**config.mk**
```make
export PLATFORM = ihp-sg13g2
export DESIGN_NAME = y_mc_ctrl
export DESIGN_NICKNAME = d
export VERILOG_FILES = /design/src/rtl/y_mc_ctrl.sv
export SDC_FILE = /design/constraint.sdc
export NUM_CORES = 1
export LEC_CHECK = 0
export BUFFER_PORTS_ARGS = -buffer_cell sg13g2_buf_2
export CAP_MARGIN = 25
export CORE_ASPECT_RATIO = 1.4
export CORE_MARGIN = 17
export CORE_UTILIZATION = 54
export DETAILED_ROUTE_END_ITERATION = 10
export PLACE_DENSITY = 0.95
export SYNTH_ARGS = -nofsm -noshare
export SYNTH_HDL_FRONTEND = slang
export SYNTH_SLANG_ARGS = --single-unit
```
**constraint.sdc**
```tcl
create_clock -name clk -period 3.77 [get_ports clk]
set_clock_uncertainty 0.05 [all_clocks]
set_input_delay 0.9425 -clock clk [delete_from_list [all_inputs] [get_ports clk]]
set_output_delay 0.9425 -clock clk [all_outputs]
set_load 0.05 [all_outputs]
```
**src/rtl/y_mc_ctrl.sv**
```systemverilog
// y_mc_ctrl: multi-cycle control unit and PC sequencer for the yIF/yID/yEX/yDM/yWB
// datapath. Latches each instruction, decodes it and walks it through
// FETCH/DECODE/EXEC/MEM/WB. It also handles the data-memory wait/timeout,
// traps illegal instructions and counts retired instructions.
module y_mc_ctrl #(
  parameter int unsigned          XLEN     = 32,
  parameter logic [XLEN-1:0]      RESET_PC = 'h28,
  parameter int unsigned          TMO_W    = 4,
  parameter int unsigned          CNT_W    = 32
) (
  input  logic             clk,
  input  logic             rst_n,
  input  logic [31:0]      ins,
  input  logic             zero,
  input  logic             mem_ready,
  input  logic [XLEN-1:0]  PCp4,
  input  logic [XLEN-1:0]  branch,
  input  logic [XLEN-1:0]  jTarget,
  output logic [XLEN-1:0]  PC,
  output logic [31:0]      ir,
  output logic             RegWrite,
  output logic             ALUSrc,
  output logic [2:0]       op,
  output logic             MemRead,
  output logic             MemWrite,
  output logic [1:0]       Mem2Reg,
  output logic [2:0]       state,
  output logic             trap,
  output logic [CNT_W-1:0] retired
);

  typedef enum logic [2:0] {
    S_FETCH  = 3'd0,
    S_DECODE = 3'd1,
    S_EXEC   = 3'd2,
    S_MEM    = 3'd3,
    S_WB     = 3'd4,
    S_TRAP   = 3'd7
  } state_e;

  // Last wait count before giving up: the (2^TMO_W-1)th low cycle traps.
  localparam logic [TMO_W-1:0] TMO_LAST = {{(TMO_W-1){1'b1}}, 1'b0};

  localparam logic [2:0] OP_ADD = 3'b010;
  localparam logic [2:0] OP_SUB = 3'b110;
  localparam logic [2:0] OP_AND = 3'b000;
  localparam logic [2:0] OP_OR  = 3'b001;
  localparam logic [2:0] OP_SLT = 3'b111;

  state_e           r_state;
  state_e           w_next;
  logic [XLEN-1:0]  r_pc;
  logic [31:0]      r_ir;
  logic             r_trap;
  logic [CNT_W-1:0] r_retired;
  logic [TMO_W-1:0] r_tmo;

  logic [6:0]       w_opcode;
  logic [2:0]       w_f3;
  logic [6:0]       w_f7;
  logic             w_isR;
  logic             w_isI;
  logic             w_isLw;
  logic             w_isSw;
  logic             w_isBeq;
  logic             w_isJal;
  logic             w_legal;
  logic [2:0]       w_aluOp;
  logic             w_aluSrc;
  logic             w_retire;
  logic [XLEN-1:0]  w_pcNext;

  assign w_opcode = r_ir[6:0];
  assign w_f3     = r_ir[14:12];
  assign w_f7     = r_ir[31:25];

  // Decode the latched instruction into class, legality, ALU op and operand select.
  always_comb begin
    w_isR    = 1'b0;
    w_isI    = 1'b0;
    w_isLw   = 1'b0;
    w_isSw   = 1'b0;
    w_isBeq  = 1'b0;
    w_isJal  = 1'b0;
    w_legal  = 1'b0;
    w_aluOp  = OP_ADD;
    w_aluSrc = 1'b0;
    case (w_opcode)
      7'h33: begin
        w_isR = 1'b1;
        case (w_f3)
          3'b000: begin
            if (w_f7 == 7'h00) begin
              w_legal = 1'b1;
              w_aluOp = OP_ADD;
            end else if (w_f7 == 7'h20) begin
              w_legal = 1'b1;
              w_aluOp = OP_SUB;
            end
          end
          3'b111: begin
            w_legal = (w_f7 == 7'h00);
            w_aluOp = OP_AND;
          end
          3'b110: begin
            w_legal = (w_f7 == 7'h00);
            w_aluOp = OP_OR;
          end
          3'b010: begin
            w_legal = (w_f7 == 7'h00);
            w_aluOp = OP_SLT;
          end
          default: w_legal = 1'b0;
        endcase
      end
      7'h13: begin
        w_isI    = 1'b1;
        w_aluSrc = 1'b1;
        case (w_f3)
          3'b000: begin
            w_legal = 1'b1;
            w_aluOp = OP_ADD;
          end
          3'b111: begin
            w_legal = 1'b1;
            w_aluOp = OP_AND;
          end
          3'b110: begin
            w_legal = 1'b1;
            w_aluOp = OP_OR;
          end
          3'b010: begin
            w_legal = 1'b1;
            w_aluOp = OP_SLT;
          end
          default: w_legal = 1'b0;
        endcase
      end
      7'h03: begin
        w_isLw   = 1'b1;
        w_legal  = 1'b1;
        w_aluSrc = 1'b1;
      end
      7'h23: begin
        w_isSw   = 1'b1;
        w_legal  = 1'b1;
        w_aluSrc = 1'b1;
      end
      7'h63: begin
        w_isBeq = 1'b1;
        w_legal = (w_f3 == 3'b000);
        w_aluOp = OP_SUB;
      end
      7'h6F: begin
        w_isJal  = 1'b1;
        w_legal  = 1'b1;
        w_aluSrc = 1'b1;
      end
      default: w_legal = 1'b0;
    endcase
  end

  // State register; reset drops straight back to FETCH.
  always_ff @(posedge clk or negedge rst_n) begin
    if (!rst_n) begin
      r_state <= S_FETCH;
    end else begin
      r_state <= w_next;
    end
  end

  // Next-state logic, including the memory wait timeout and the trap sink.
  always_comb begin
    w_next = r_state;
    case (r_state)
      S_FETCH:  w_next = S_DECODE;
      S_DECODE: w_next = w_legal ? S_EXEC : S_TRAP;
      S_EXEC: begin
        if (w_isLw || w_isSw) begin
          w_next = S_MEM;
        end else if (w_isBeq) begin
          w_next = S_FETCH;
        end else begin
          w_next = S_WB;
        end
      end
      S_MEM: begin
        if (mem_ready) begin
          w_next = w_isLw ? S_WB : S_FETCH;
        end else if (r_tmo == TMO_LAST) begin
          w_next = S_TRAP;
        end
      end
      S_WB:     w_next = S_FETCH;
      S_TRAP:   w_next = S_TRAP;
      default:  w_next = S_TRAP;
    endcase
  end

  // An instruction retires on the cycle it hands the PC its successor.
  always_comb begin
    w_retire = 1'b0;
    w_pcNext = PCp4;
    case (r_state)
      S_EXEC: begin
        w_retire = w_isBeq;
        w_pcNext = zero ? branch : PCp4;
      end
      S_MEM: begin
        w_retire = w_isSw && mem_ready;
      end
      S_WB: begin
        w_retire = 1'b1;
        w_pcNext = w_isJal ? jTarget : PCp4;
      end
      default: w_retire = 1'b0;
    endcase
  end

  // Architectural registers: instruction latch, PC, retire count, sticky trap, wait counter.
  always_ff @(posedge clk or negedge rst_n) begin
    if (!rst_n) begin
      r_pc      <= RESET_PC;
      r_ir      <= 32'h0;
      r_trap    <= 1'b0;
      r_retired <= '0;
      r_tmo     <= '0;
    end else begin
      if (r_state == S_FETCH) begin
        r_ir <= ins;
      end
      if (w_retire) begin
        r_pc      <= w_pcNext;
        r_retired <= r_retired + CNT_W'(1);
      end
      if (w_next == S_TRAP) begin
        r_trap <= 1'b1;
      end
      if (r_state == S_MEM) begin
        r_tmo <= r_tmo + TMO_W'(1);
      end else begin
        r_tmo <= '0;
      end
    end
  end

  // Moore control outputs from state and latched instruction only.
  always_comb begin
    RegWrite = 1'b0;
    ALUSrc   = 1'b0;
    op       = OP_ADD;
    MemRead  = 1'b0;
    MemWrite = 1'b0;
    Mem2Reg  = 2'b00;
    case (r_state)
      S_EXEC: begin
        op     = w_aluOp;
        ALUSrc = w_aluSrc;
      end
      S_MEM: begin
        op       = w_aluOp;
        ALUSrc   = w_aluSrc;
        MemRead  = w_isLw;
        MemWrite = w_isSw;
      end
      S_WB: begin
        op       = w_aluOp;
        ALUSrc   = w_aluSrc;
        RegWrite = 1'b1;
        if (w_isLw) begin
          Mem2Reg = 2'b01;
        end else if (w_isJal) begin
          Mem2Reg = 2'b10;
        end
      end
      default: RegWrite = 1'b0;
    endcase
  end

  assign PC      = r_pc;
  assign ir      = r_ir;
  assign trap    = r_trap;
  assign retired = r_retired;
  assign state   = r_state;

endmodule
```
Yosys cells after proc, flatten, opt, wreduce, memory -nomap -nowiden
Cells that the tools add are included.
{"block": "word_totals", "regBits": 104, "elab_cells": 69, "input_bits": 132}
{"block": "op_classes", "mux": 35, "eq_ne": 16, "reduce_logical": 10, "add_sub_neg": 2}
{"cell": "two-way mux 32 bit", "n": 2}
{"cell": "one-hot mux 32 bit (2 select lines)", "n": 1}
{"cell": "adder 32 x 1 -> 32 bit (second input constant)", "n": 1}
{"cell": "two-way mux 3 bit", "n": 9}
{"cell": "equality test 7 x 6 -> 1 bit (second input constant)", "n": 3}
{"cell": "one-hot mux 3 bit (3 select lines)", "n": 2}
{"cell": "one-hot mux 3 bit (5 select lines)", "n": 1}
{"cell": "equality test 7 bit (second input constant)", "n": 2}
{"cell": "equality test 3 bit (second input constant)", "n": 4}
{"cell": "two-way mux 1 bit", "n": 12}
{"cell": "one-hot mux 3 bit (4 select lines)", "n": 1}
{"cell": "equality test 3 x 2 -> 1 bit (second input constant)", "n": 3}
{"cell": "OR reduction 3 bit", "n": 3}
{"cell": "OR reduction 4 bit", "n": 2}
{"cell": "equality test 7 x 2 -> 1 bit (second input constant)", "n": 1}
{"cell": "equality test 7 x 5 -> 1 bit (second input constant)", "n": 1}
{"cell": "logical NOT 7 bit", "n": 1}
{"cell": "logical NOT 3 bit", "n": 2}
{"cell": "two-way mux 2 bit", "n": 3}
{"cell": "adder 4 x 1 -> 4 bit (second input constant)", "n": 1}
{"cell": "equality test 4 bit (second input constant)", "n": 1}
{"cell": "two-way mux 4 bit", "n": 1}
{"cell": "one-hot mux 1 bit (4 select lines)", "n": 1}
{"cell": "equality test 3 x 1 -> 1 bit (second input constant)", "n": 1}
{"cell": "4 further kinds", "n": 4}

Longest topological paths before layout
Gate-level depths: netlist of run 1.
{"block": "depth", "ltp_word": 8, "depth_mapped": 10, "depth_no_buf": 6}

Worst setup path after synthesis of run 1
OpenSTA, ideal clock, no wires.
{"block": "synth_path", "path_type": "register to output", "from": "reg r_ir[3], in the netlist ir[3]", "to": "out MemRead", "arrival_ps": 1307, "required_time_ps": 2778, "setup_slack_ps": 1471, "stages_incl_launch_ff": 6, "path_buffers": 2, "path_cell_list": "dfrbpq_1 or2_1 buf_2 or4_1 buf_1 nor3_1"}
{"block": "synth_between", "elab_chain_len": 3}
{"item": "from (decl)", "line": "53", "rtl": "logic [31:0] r_ir;"}
{"item": "from (signal assigned)", "line": "230", "rtl": "r_ir <= ins;"}
{"item": "equality test 7 x 2 -> 1 bit", "line": "88", "rtl": "case (w_opcode)"}
{"item": "two-way mux 1 bit", "line": "88"}
{"item": "two-way mux 1 bit", "line": "255", "rtl": "case (r_state)"}
{"item": "to (decl)", "line": "24", "rtl": "output logic MemRead,"}
Every way passes these cells.

Worst setup path in the final report of run 1
{"block": "layout_path", "from": "reg r_ir[4], in the netlist ir[4]", "to": "out Mem2Reg[1]"}
{"block": "layout_between", "elab_chain_len": 5, "word_cells_on_any_way": 7, "classes_between": "eq/ne (2); mux (5)"}
{"item": "equality test 7 bit", "line": "88"}
{"item": "two-way mux 1 bit", "line": "88"}
{"item": "two-way mux 2 bit", "line": "272", "rtl": "end else if (w_isJal) begin"}
{"item": "two-way mux 2 bit *", "line": "270", "rtl": "if (w_isLw) begin"}
{"item": "two-way mux 2 bit *", "line": "255"}
{"item": "to (decl)", "line": "26", "rtl": "output logic [1:0] Mem2Reg,"}
Mark *: on every way between the ends. The rest lies on a longest branch, timed or not.

==> results of run 1 <==
metrics by stage:
step,hold slack (ns),worst slack [ns],std cells,util [%],power [mW]
floorplan,0.218,1.47,517,-,1.54
global placement,0.220,1.33,768,66.7,1.63
detailed placement,0.220,1.25,768,66.7,1.63
CTS,0.229,1.32,793,71.2,2.59
global route,0.245,1.22,793,71.2,2.64
finish,0.223,1.34,793,71.2,2.57
per-layer routing:
| metal | vias to the layer above | part of all wire [%] | GRT usage [%] |
|---|---|---|---|
| Metal2 | 2249 | 48 | 25.4 |
| Metal4 | 0 | 3.6 | 0.304 |
| Metal3 | 156 | 48 | 17.1 |
| Metal5 | - | 0 | 0 |
| Metal1 | 2435 | - | - |
final timing paths:
path                                to         from  slack [ns]
hold reg to reg            retired[31]  retired[31]        0.22
hold / removal             retired[31]  retired[31]        0.22
min in group asynchronous       ir[17]        rst_n        0.85
max in group asynchronous       ir[21]        rst_n        2.10
setup reg to reg                 PC[7]        ir[4]        1.71
setup / recovery            Mem2Reg[1]        ir[4]        1.34
layout make-up:
cell class / count / area (µm²)
sequential: 104 / 5090
inverter: 50 / 272
clock inverter: 8 / 43.5
clock buffer: 17 / 749
timing repair buffer: 293 / 2560
multi-input combinational: 321 / 3840
fill: 721 / 5070
critical path: stages, from the launching register on:
cell	delay (ns)
dfrbpq_1	0.24
nand3b_1	0.25
nor4_2	0.40
buf_2	0.25
cell usage after synthesis, drive strengths merged (6+ instances only):
cell type,number
a22oi,36
nand4,17
mux2,61
a21oi,37
nor2,14
and2,8
xnor2,6
o21ai,36
xor2,28
nand3,14
nand2,20
nor3,9
buf,42
inv,50
nor4,7
dfrbpq,104
or2,7
registers in the layout, summed over array words and instances, names as in the netlist:
signal	flops
retired	32
state	3
ir	32
PC	32
r_tmo	4
trap	1
power by group through the flow:
stage / Sequential, mW / Combinational [mW] / Clock [mW]
final: 1.47 / 0.154 / 0.951
after global routing: 1.47 / 0.163 / 1.01
after CTS: 1.47 / 0.154 / 0.968
after detailed placement: 1.48 / 0.153 / 0
after global placement: 1.48 / 0.150 / 0
after floorplan: 1.52 / 0.0254 / 0
cells by family after synthesis:
kind of cell	Yosys count
compound gates	112
xor+xnor	34
buf+inv	92
flops	104
mux	61
simple gates	114
==> run_results.csv, run 1 <==
group,metric,value,unit
outcome,status,"finished with violations",
outcome,violations,"fanout limit",
synthesis,syn_avg_cell_area,19.2,µm²
critical_path,r2r_cells,8,
global_routing,overflow,0,
layout,fin_nets,919,
global_routing,grt_pass1_wl,34100,µm
floorplan,ioPinCount,241,
floorplan,start_util,56.2,%
sta,setup_viol,0,
clocking,cts_resized,0,
synthesis,yosysUniqueCellTypes,34,
placement,post_dp_cell_area,11800,µm²
placement,gp_congestion,0.616,
worst_hold_path,worstHoldPathType,"reg2reg",
power_and_ir_drop,switchingPower,0.407,mW
global_routing,grt_pass1_vias,4807,
floorplan,dieArea,28800,µm²
layout,final_common_cell,"buf_2",
synthesis,synthMuxAreaShare,11.2,%
power_and_ir_drop,irDropWorstVdd,3100,µV
critical_path,critical_path_arrival,1.44,ns
route,ant_nets,0,
synthesis,synth_compound_area_share,11.1,%
power_and_ir_drop,power_leakage,425,nW
layout,n_antenna_cell,0,
clocking,root_buffer,"buf_8",
synthesis,synth.largest_area_cell,"dfrbpq_1",
power_and_ir_drop,clock_power_share,36.9,%
power_and_ir_drop,p_comb_share,6.0,%
clocking,htreeDepth,4,
layout,drive_gt1_share,33.7,%
synthesis,synth_area,9910,µm²
critical_path,start_kind,"flop",
route,wl_per_cell,29.0,µm
clocking,clk_path_buf_depth,2,
synthesis,synth_comb_area_leader,"simple AND/OR/NAND/NOR gates",
sta,rsz0062_at_grt,"no",
sta,drv_fanout,1,
route,wl,23000,µm
synthesis,synthXorXnorAreaFrac,4.98,%
sta,finalCritPeriodShare,64.5,%
sta,setup_tns,0,ns
clocking,cts_setup_buffers,0,
critical_path,required,2.78,ns
power_and_ir_drop,p_per_area,205,nW/µm²
floorplan,rows,41,
clocking,cts_num_sinks,104,
power_and_ir_drop,p_sw_share,15.8,%
synthesis,synth.ff_latch_count,104,
run,drv_cap,0,
critical_path,path_class,"reg2out",
clocking,clk_pin_slew,0.03,ns
layout,final_cell_mix,"buf_2, dfrbpq_1, mux2_1",
power_and_ir_drop,seq_power_share,57.1,%
sta,worst_pin_slew,0.418,ns
placement,post-dp-hpwl,19200,µm
layout,syn_to_final_growth,26.8,%
route,num_vias,4840,
route,drc,0,
route,routed-wl-metal3,11100,µm
power_and_ir_drop,intPower,2.17,mW
layout,design_area,12600,µm²
sta,drv_slew,0,
synthesis,synth_ff_type,"dfrbpq_1",
floorplan,tapCellCount,0,
floorplan,die_y,194,µm
clocking,numCtsBuffers,17,
route,metal2_length,11100,µm
synthesis,netlist_instances,517,
clocking,tritoncts,"built",
route,metal4WireLength,819,µm
critical_path,path_max_fanout,8,
synthesis,mappedNetlistNets,649,
sta,fmax,0.411,GHz
floorplan,coreArea,17600,µm²
route,drtIter0Drc,331,
floorplan,fp.dieW,148,µm
global_routing,grt_max_degree,17,
sta,slew_headroom,83.3,%
synthesis,netlist.area_leader.share,51.4,%
synthesis,ys_seq_area_share,51.4,%
synthesis,synthTopCellsByArea,"dfrbpq_1, mux2_1, xor2_1",
clocking,cts_hold_buf,0,
clocking,insertion_delay,0.29,ns
route,drt-vias-per-instance,6.10,
worst_hold_path,holdPathStages,1,
synthesis,synthSimpleGateAreaFrac,11.5,%
placement,port_buffers,240,
global_routing,grtUsageTotal,10.4,%
synthesis,ys_warn_count,1,
route,first_pass_iters,7,
sta,finalHoldViolCount,0,
sta,period_needed,2.43,ns
critical_path,end_kind,"primary output",
global_routing,antenna_found_initial,0,
Power figures use the tool's default switching activity.
==> run 2, diff against run 1 <==
ABC_AREA = 1   (was default)
CORE_UTILIZATION = 44   (was 54)
PLACE_DENSITY = 0.86   (was 0.95)
clock period = 1.99 ns   (was 3.77 ns; I/O delays follow)
==> run 2 against run 1 <==
The flow still finishes with violations (fanout limit). Die area increased by 8.7%. Non-clock buffer count increased by 8. Largest power group unchanged. Cell count increased by 2.9%. Critical path depth increased by 7. Sequential power increased by 96%. Largest cell class unchanged. Register-to-register slack got worse by 1.6 ns.
==> run_results.csv, run 2 <==
group,metric,value,unit
synthesis,synth_comb_area_leader,"simple AND/OR/NAND/NOR gates",
sta,drv_fanout,1,
critical_path,start_kind,"flop",
critical_path,ff2ff_setup_slack,0.16,ns
sta,fmax,0.527,GHz
route,drt-vias-per-instance,5.53,
layout,fin_nets,942,
route,drtIter0Drc,260,
clocking,clk_path_buf_depth,2,
synthesis,synthTopCellsByCount,"dfrbpq_1, nor2_1, nand2_1, a21oi_1, inv_1",
critical_path,max_stage_delay,0.20,ns
power_and_ir_drop,p_per_area,414,nW/µm²
route,num_vias,4513,
clocking,tritoncts,"built",
sta,hold-worst-slack,0.228,ns
critical_path,timing.rr.start,"retired[3]",
critical_path,path_max_fanout,4,
layout,final_cell_mix,"buf_2, dfrbpq_1, nand2_1, buf_1, nor2_1",
run,drv_cap,0,
sta,finalHoldViolCount,0,
worst_hold_path,min_to,"retired[31]",
synthesis,synthMuxAreaShare,5.67,%
clocking,insertion_delay,0.29,ns
sta,timing.final.ws_setup,0.0911,ns
clocking,clk_pin_slew,0.03,ns
clocking,root_buffer,"buf_8",
critical_path,end_kind,"primary output",
critical_path,critical_path_arrival,1.35,ns
synthesis,syn_avg_cell_area,17.4,µm²
synthesis,ys_warn_count,1,
sta,rsz0062_at_grt,"yes",
worst_hold_path,min_from,"retired[31]",
clocking,numCtsBuffers,17,
route,wl_per_cell,26.4,µm
critical_path,crit_slowest_cell,"dfrbpq_1",
clocking,cts_hold_buf,0,
route,metal2_length,12000,µm
critical_path,r2r_cells,9,
synthesis,ys_seq_area_share,56.9,%
placement,gp_congestion,0.564,
synthesis,netlist_instances,514,
worst_hold_path,worstHoldPathType,"reg2reg",
synthesis,synthXorXnorAreaFrac,3.57,%
layout,syn_to_final_growth,36.5,%
floorplan,coreArea,20000,µm²
route,wl,21600,µm
critical_path,required,1.44,ns
critical_path,cpMostUsedCell,"nor2_2",
synthesis,synth_most_common_cell,"dfrbpq_1",
global_routing,antenna_found_initial,0,
synthesis,yosysUniqueCellTypes,27,
synthesis,synth.ff_latch_count,104,
route,metal4WireLength,378,µm
synthesis,synth_area,8960,µm²
synthesis,mappedNetlistNets,646,
synthesis,synth.largest_area_cell,"dfrbpq_1",
synthesis,synthSimpleGateAreaFrac,19.4,%
outcome,violations,"fanout limit",
critical_path,path_buf_inv,3,
floorplan,die_y,203,µm
route,ant_nets,0,
sta,finalCritPeriodShare,95.4,%
critical_path,r2r-end,"retired[25]",
floorplan,dieArea,31400,µm²
floorplan,tapCellCount,0,
placement,port_buffers,240,
sta,worst_pin_slew,0.355,ns
power_and_ir_drop,irDropWorstVdd,6120,µV
layout,drive_gt1_share,34.3,%
clocking,cts_num_sinks,104,
synthesis,netlist.area_leader.share,56.9,%
placement,post-dp-hpwl,18000,µm
layout,n_antenna_cell,0,
global_routing,grt_pass1_wl,32000,µm
placement,post_dp_cell_area,11400,µm²
floorplan,rows,44,
route,drc,0,
critical_path,cp_cell_sequence,"nand2_1, inv_1, nand2_2, nor2_2, inv_2, nor2_2, and3_1, nand3_1, a21oi_1, buf_4",
worst_hold_path,holdPathStages,1,
clocking,htreeDepth,4,
critical_path,cp_top_family,"simple AND/OR/NAND/NOR gates",
floorplan,start_util,44.9,%
route,routed-wl-metal3,9210,µm
sta,drv_slew,0,
sta,period_needed,1.90,ns
global_routing,grtUsageTotal,9.06,%
sta,setup_tns,0,ns
global_routing,overflow,0,
critical_path,path_class,"reg2out",
synthesis,synthTopCellsByArea,"dfrbpq_1, mux2_1, nor2_1",
global_routing,grt_max_degree,17,
synthesis,synth_compound_area_share,9.71,%
power_and_ir_drop,power_leakage,569,nW
floorplan,fp.dieW,155,µm
placement,pre_cts_ws,0.100,ns
global_routing,grt_pass1_vias,4562,
sta,setup_viol,0,
outcome,status,"finished with violations",
floorplan,ioPinCount,241,
sta,slew_headroom,85.8,%
synthesis,synth_ff_type,"dfrbpq_1",
layout,final_common_cell,"buf_2",
route,first_pass_iters,4,
layout,design_area,12200,µm²
-- run 2: cell type report --
| class | count | area (µm²) |
|---|---|---|
| inverter | 40 | 232 |
| fill | 1034 | 7730 |
| multi-input combinational | 346 | 3470 |
| sequential | 104 | 5100 |
| clock inverter | 8 | 43.5 |
| timing repair buffer | 301 | 2640 |
| clock buffer | 17 | 749 |
-- run 2: report_power, final --
part           switching [mW]  internal (mW)
Clock                   0.593           1.21
Combinational           0.238          0.147
Sequential             0.0288           2.85
Total                   0.860           4.21
-- run 2: per-stage QoR --
step,std cells,utilization [%],power [mW]
CTS,812,61.0,5.10
finish,816,61.3,5.07
detailed placement,787,57.0,3.28
global placement,787,57.0,3.28
global route,816,61.3,5.20
floorplan,514,-,3.08
-- run 2: routing by layer --
layer / part of all wire, % / track usage [%]
Metal2: 56 / 23.8
Metal3: 43 / 13.5
Metal4: 1.8 / 0
Metal5: 0 / 0
-- run 2: how the worst max path moves through the flow --
| stage | startpoint | end | depth (start not counted) |
|---|---|---|---|
| after CTS | ir[3] | op[2] | 9 |
| final | ir[1] | op[2] | 10 |
| after global routing | ir[1] | op[2] | 10 |
| after floorplan | state[0] | retired[29] | 13 |
| after global placement | mem_ready | retired[25] | 10 |
| after detailed placement | mem_ready | retired[25] | 10 |
-- run 2: cell families (layout without fill, tap and decap cells) --
kind of cell    count (synthesis)  in the layout
compound gates                 89             89
xor+xnor                       22             22
buf+inv                        64            366
flops                         104            104
mux                            28             28
simple gates                  207            207
-- run 2: what timing repair did --
item,in CTS,in global routing
cloned,0,0
resized for setup,1,6
pin swaps,0,3
setup buffers,0,4
setup endpoints to repair,1,9
==> run 3, diff against run 2 <==
ABC_AREA = default   (was 1)
CORE_UTILIZATION = 45   (was 44)
==> run 3 against run 2 <==
Flip-flop and latch count unchanged. Sequential share of layout area down 1.5 points. Cell area up 3.8%. Largest power group unchanged. Non-clock buffer count up 7. Sequential power down 3%. Setup slack better by 0.046 ns. Core utilization down 1.5 points. The flow still finishes with violations (fanout limit). Clock power about the same. Register-to-register slack better by 0.12 ns. Fmax up 2.5%. Combinational power down 24%.
==> run_results.csv, run 3 (synthesis gave the netlist of run 1 again) <==
group,metric,value,unit
power_and_ir_drop,power_leakage,626,nW
layout,design_area,12700,µm²
floorplan,dieArea,33400,µm²
layout,syn_to_final_growth,28.2,%
clocking,clk_path_buf_depth,2,
power_and_ir_drop,irDropWorstVdd,11700,µV
clocking,cts_setup_buffers,0,
route,drt-vias-per-instance,5.77,
layout,fin_util,59.8,%
global_routing,overflow,0,
layout,n_antenna_cell,0,
placement,port_buffers,240,
critical_path,crit_slowest_cell,"dfrbpq_1",
sta,finalCritPeriodShare,93.1,%
placement,gp_congestion,0.621,
route,routed-wl-metal3,11800,µm
critical_path,end_kind,"primary output",
route,wl,23100,µm
sta,drv_slew,0,
clocking,root_buffer,"buf_8",
worst_hold_path,min_from,"retired[11]",
critical_path,path_class,"reg2out",
route,metal2_length,11000,µm
route,drc,0,
sta,worst_pin_slew,0.388,ns
critical_path,path_max_fanout,5,
route,first_pass_iters,4,
floorplan,die_y,210,µm
clocking,cts_resized,0,
critical_path,required,1.44,ns
critical_path,cpMostUsedCell,"nand4_1",
sta,slew_headroom,84.5,%
power_and_ir_drop,p_per_area,385,nW/µm²
layout,final_cell_mix,"buf_2, dfrbpq_1, mux2_1",
sta,fmax,0.540,GHz
floorplan,rows,45,
route,highest_layer,"Metal4",
layout,fin_nets,934,
floorplan,start_util,46.7,%
clocking,htreeDepth,4,
critical_path,max_stage_delay,0.23,ns
sta,period_needed,1.85,ns
route,num_vias,4659,
global_routing,grtUsageTotal,9.16,%
critical_path,timing.rr.start,"ir[6]",
global_routing,grt_pass1_vias,4962,
floorplan,tapCellCount,0,
floorplan,ioPinCount,241,
global_routing,grt_max_degree,17,
clocking,clk_pin_slew,0.03,ns
floorplan,coreArea,21200,µm²
sta,hold-worst-slack,0.235,ns
clocking,cts_num_sinks,104,
critical_path,r2r_cells,8,
critical_path,ff2ff_setup_slack,0.28,ns
worst_hold_path,holdPathStages,1,
outcome,violations,"fanout limit",
clocking,insertion_delay,0.29,ns
worst_hold_path,worstHoldPathType,"reg2reg",
placement,post-dp-hpwl,19500,µm
critical_path,critical_path_arrival,1.31,ns
clocking,cts_hold_buf,0,
sta,rsz0062_at_grt,"no",
route,drtIter0Drc,174,
sta,drv_fanout,1,
layout,final_common_cell,"buf_2",
clocking,tritoncts,"built",
placement,post_dp_cell_area,11900,µm²
clocking,numCtsBuffers,17,
outcome,status,"finished with violations",
layout,drive_gt1_share,34.0,%
critical_path,cp_cell_sequence,"and2_1, nand4_1, a21oi_1, nand4_1, buf_2",
sta,setup_tns,0,ns
sta,setup_viol,0,
critical_path,r2r-end,"PC[6]",
run,drv_cap,0,
floorplan,fp.dieW,159,µm
global_routing,grt_pass1_wl,34900,µm
critical_path,start_kind,"flop",
route,ant_nets,0,
route,metal4WireLength,392,µm
layout,nFillCells,1074,
sta,finalHoldViolCount,0,
worst_hold_path,min_to,"retired[11]",
route,wl_per_cell,28.6,µm
global_routing,antenna_found_initial,0,
==> run 3: worst max-delay path by stage <==
| stage | startpoint | to | depth (start not counted) |
|---|---|---|---|
| finish | ir[1] | op[1] | 5 |
| global route | ir[1] | op[1] | 5 |
| CTS | ir[1] | op[1] | 5 |
| detailed placement | zero | PC[27] | 9 |
| global placement | zero | PC[27] | 9 |
| floorplan | ir[3] | MemRead | 5 |
==> run 3: where the power goes <==
group	internal (mW)	switching (mW)
Clock	1.21	0.598
Sequential	2.77	0.0151
Combinational	0.128	0.166
==> run 3: cell type report <==
type                            instances  area (µm²)  area share (%)
Timing Repair Buffer                  308        2700            21.3
Multi-Input combinational cell        321        3840            30.2
Sequential cell                       104        5090            40.1
Inverter                               50         272            2.14
Clock inverter                          8        43.5           0.343
Clock buffer                           17         749            5.90
==> run 3: routing by layer <==
layer | vias to the layer above | global-route usage [%]
Metal5 | - | 0
Metal1 | 2470 | -
Metal4 | 0 | 0
Metal2 | 2111 | 20.6
Metal3 | 78 | 16.4
==> run 3: critical path: cells and delay by family, from the launching register on <==
family	cells	cell delay (ns)
flip-flops	1	0.23
buffers and inverters	1	0.17
AND/OR/NAND/NOR	3	0.46
AO/OA/AOI/OAI	1	0.15
==> run 3: through the flow <==
step                      total power [mW]  setup slack (ns)  cells
after floorplan                       2.93             0.136    517
after global placement                3.09             0.258    783
after detailed placement              3.10             0.219    783
after CTS                             4.92             0.129    808
after global routing                  5.01            0.0280    808
final                                 4.89             0.137    808
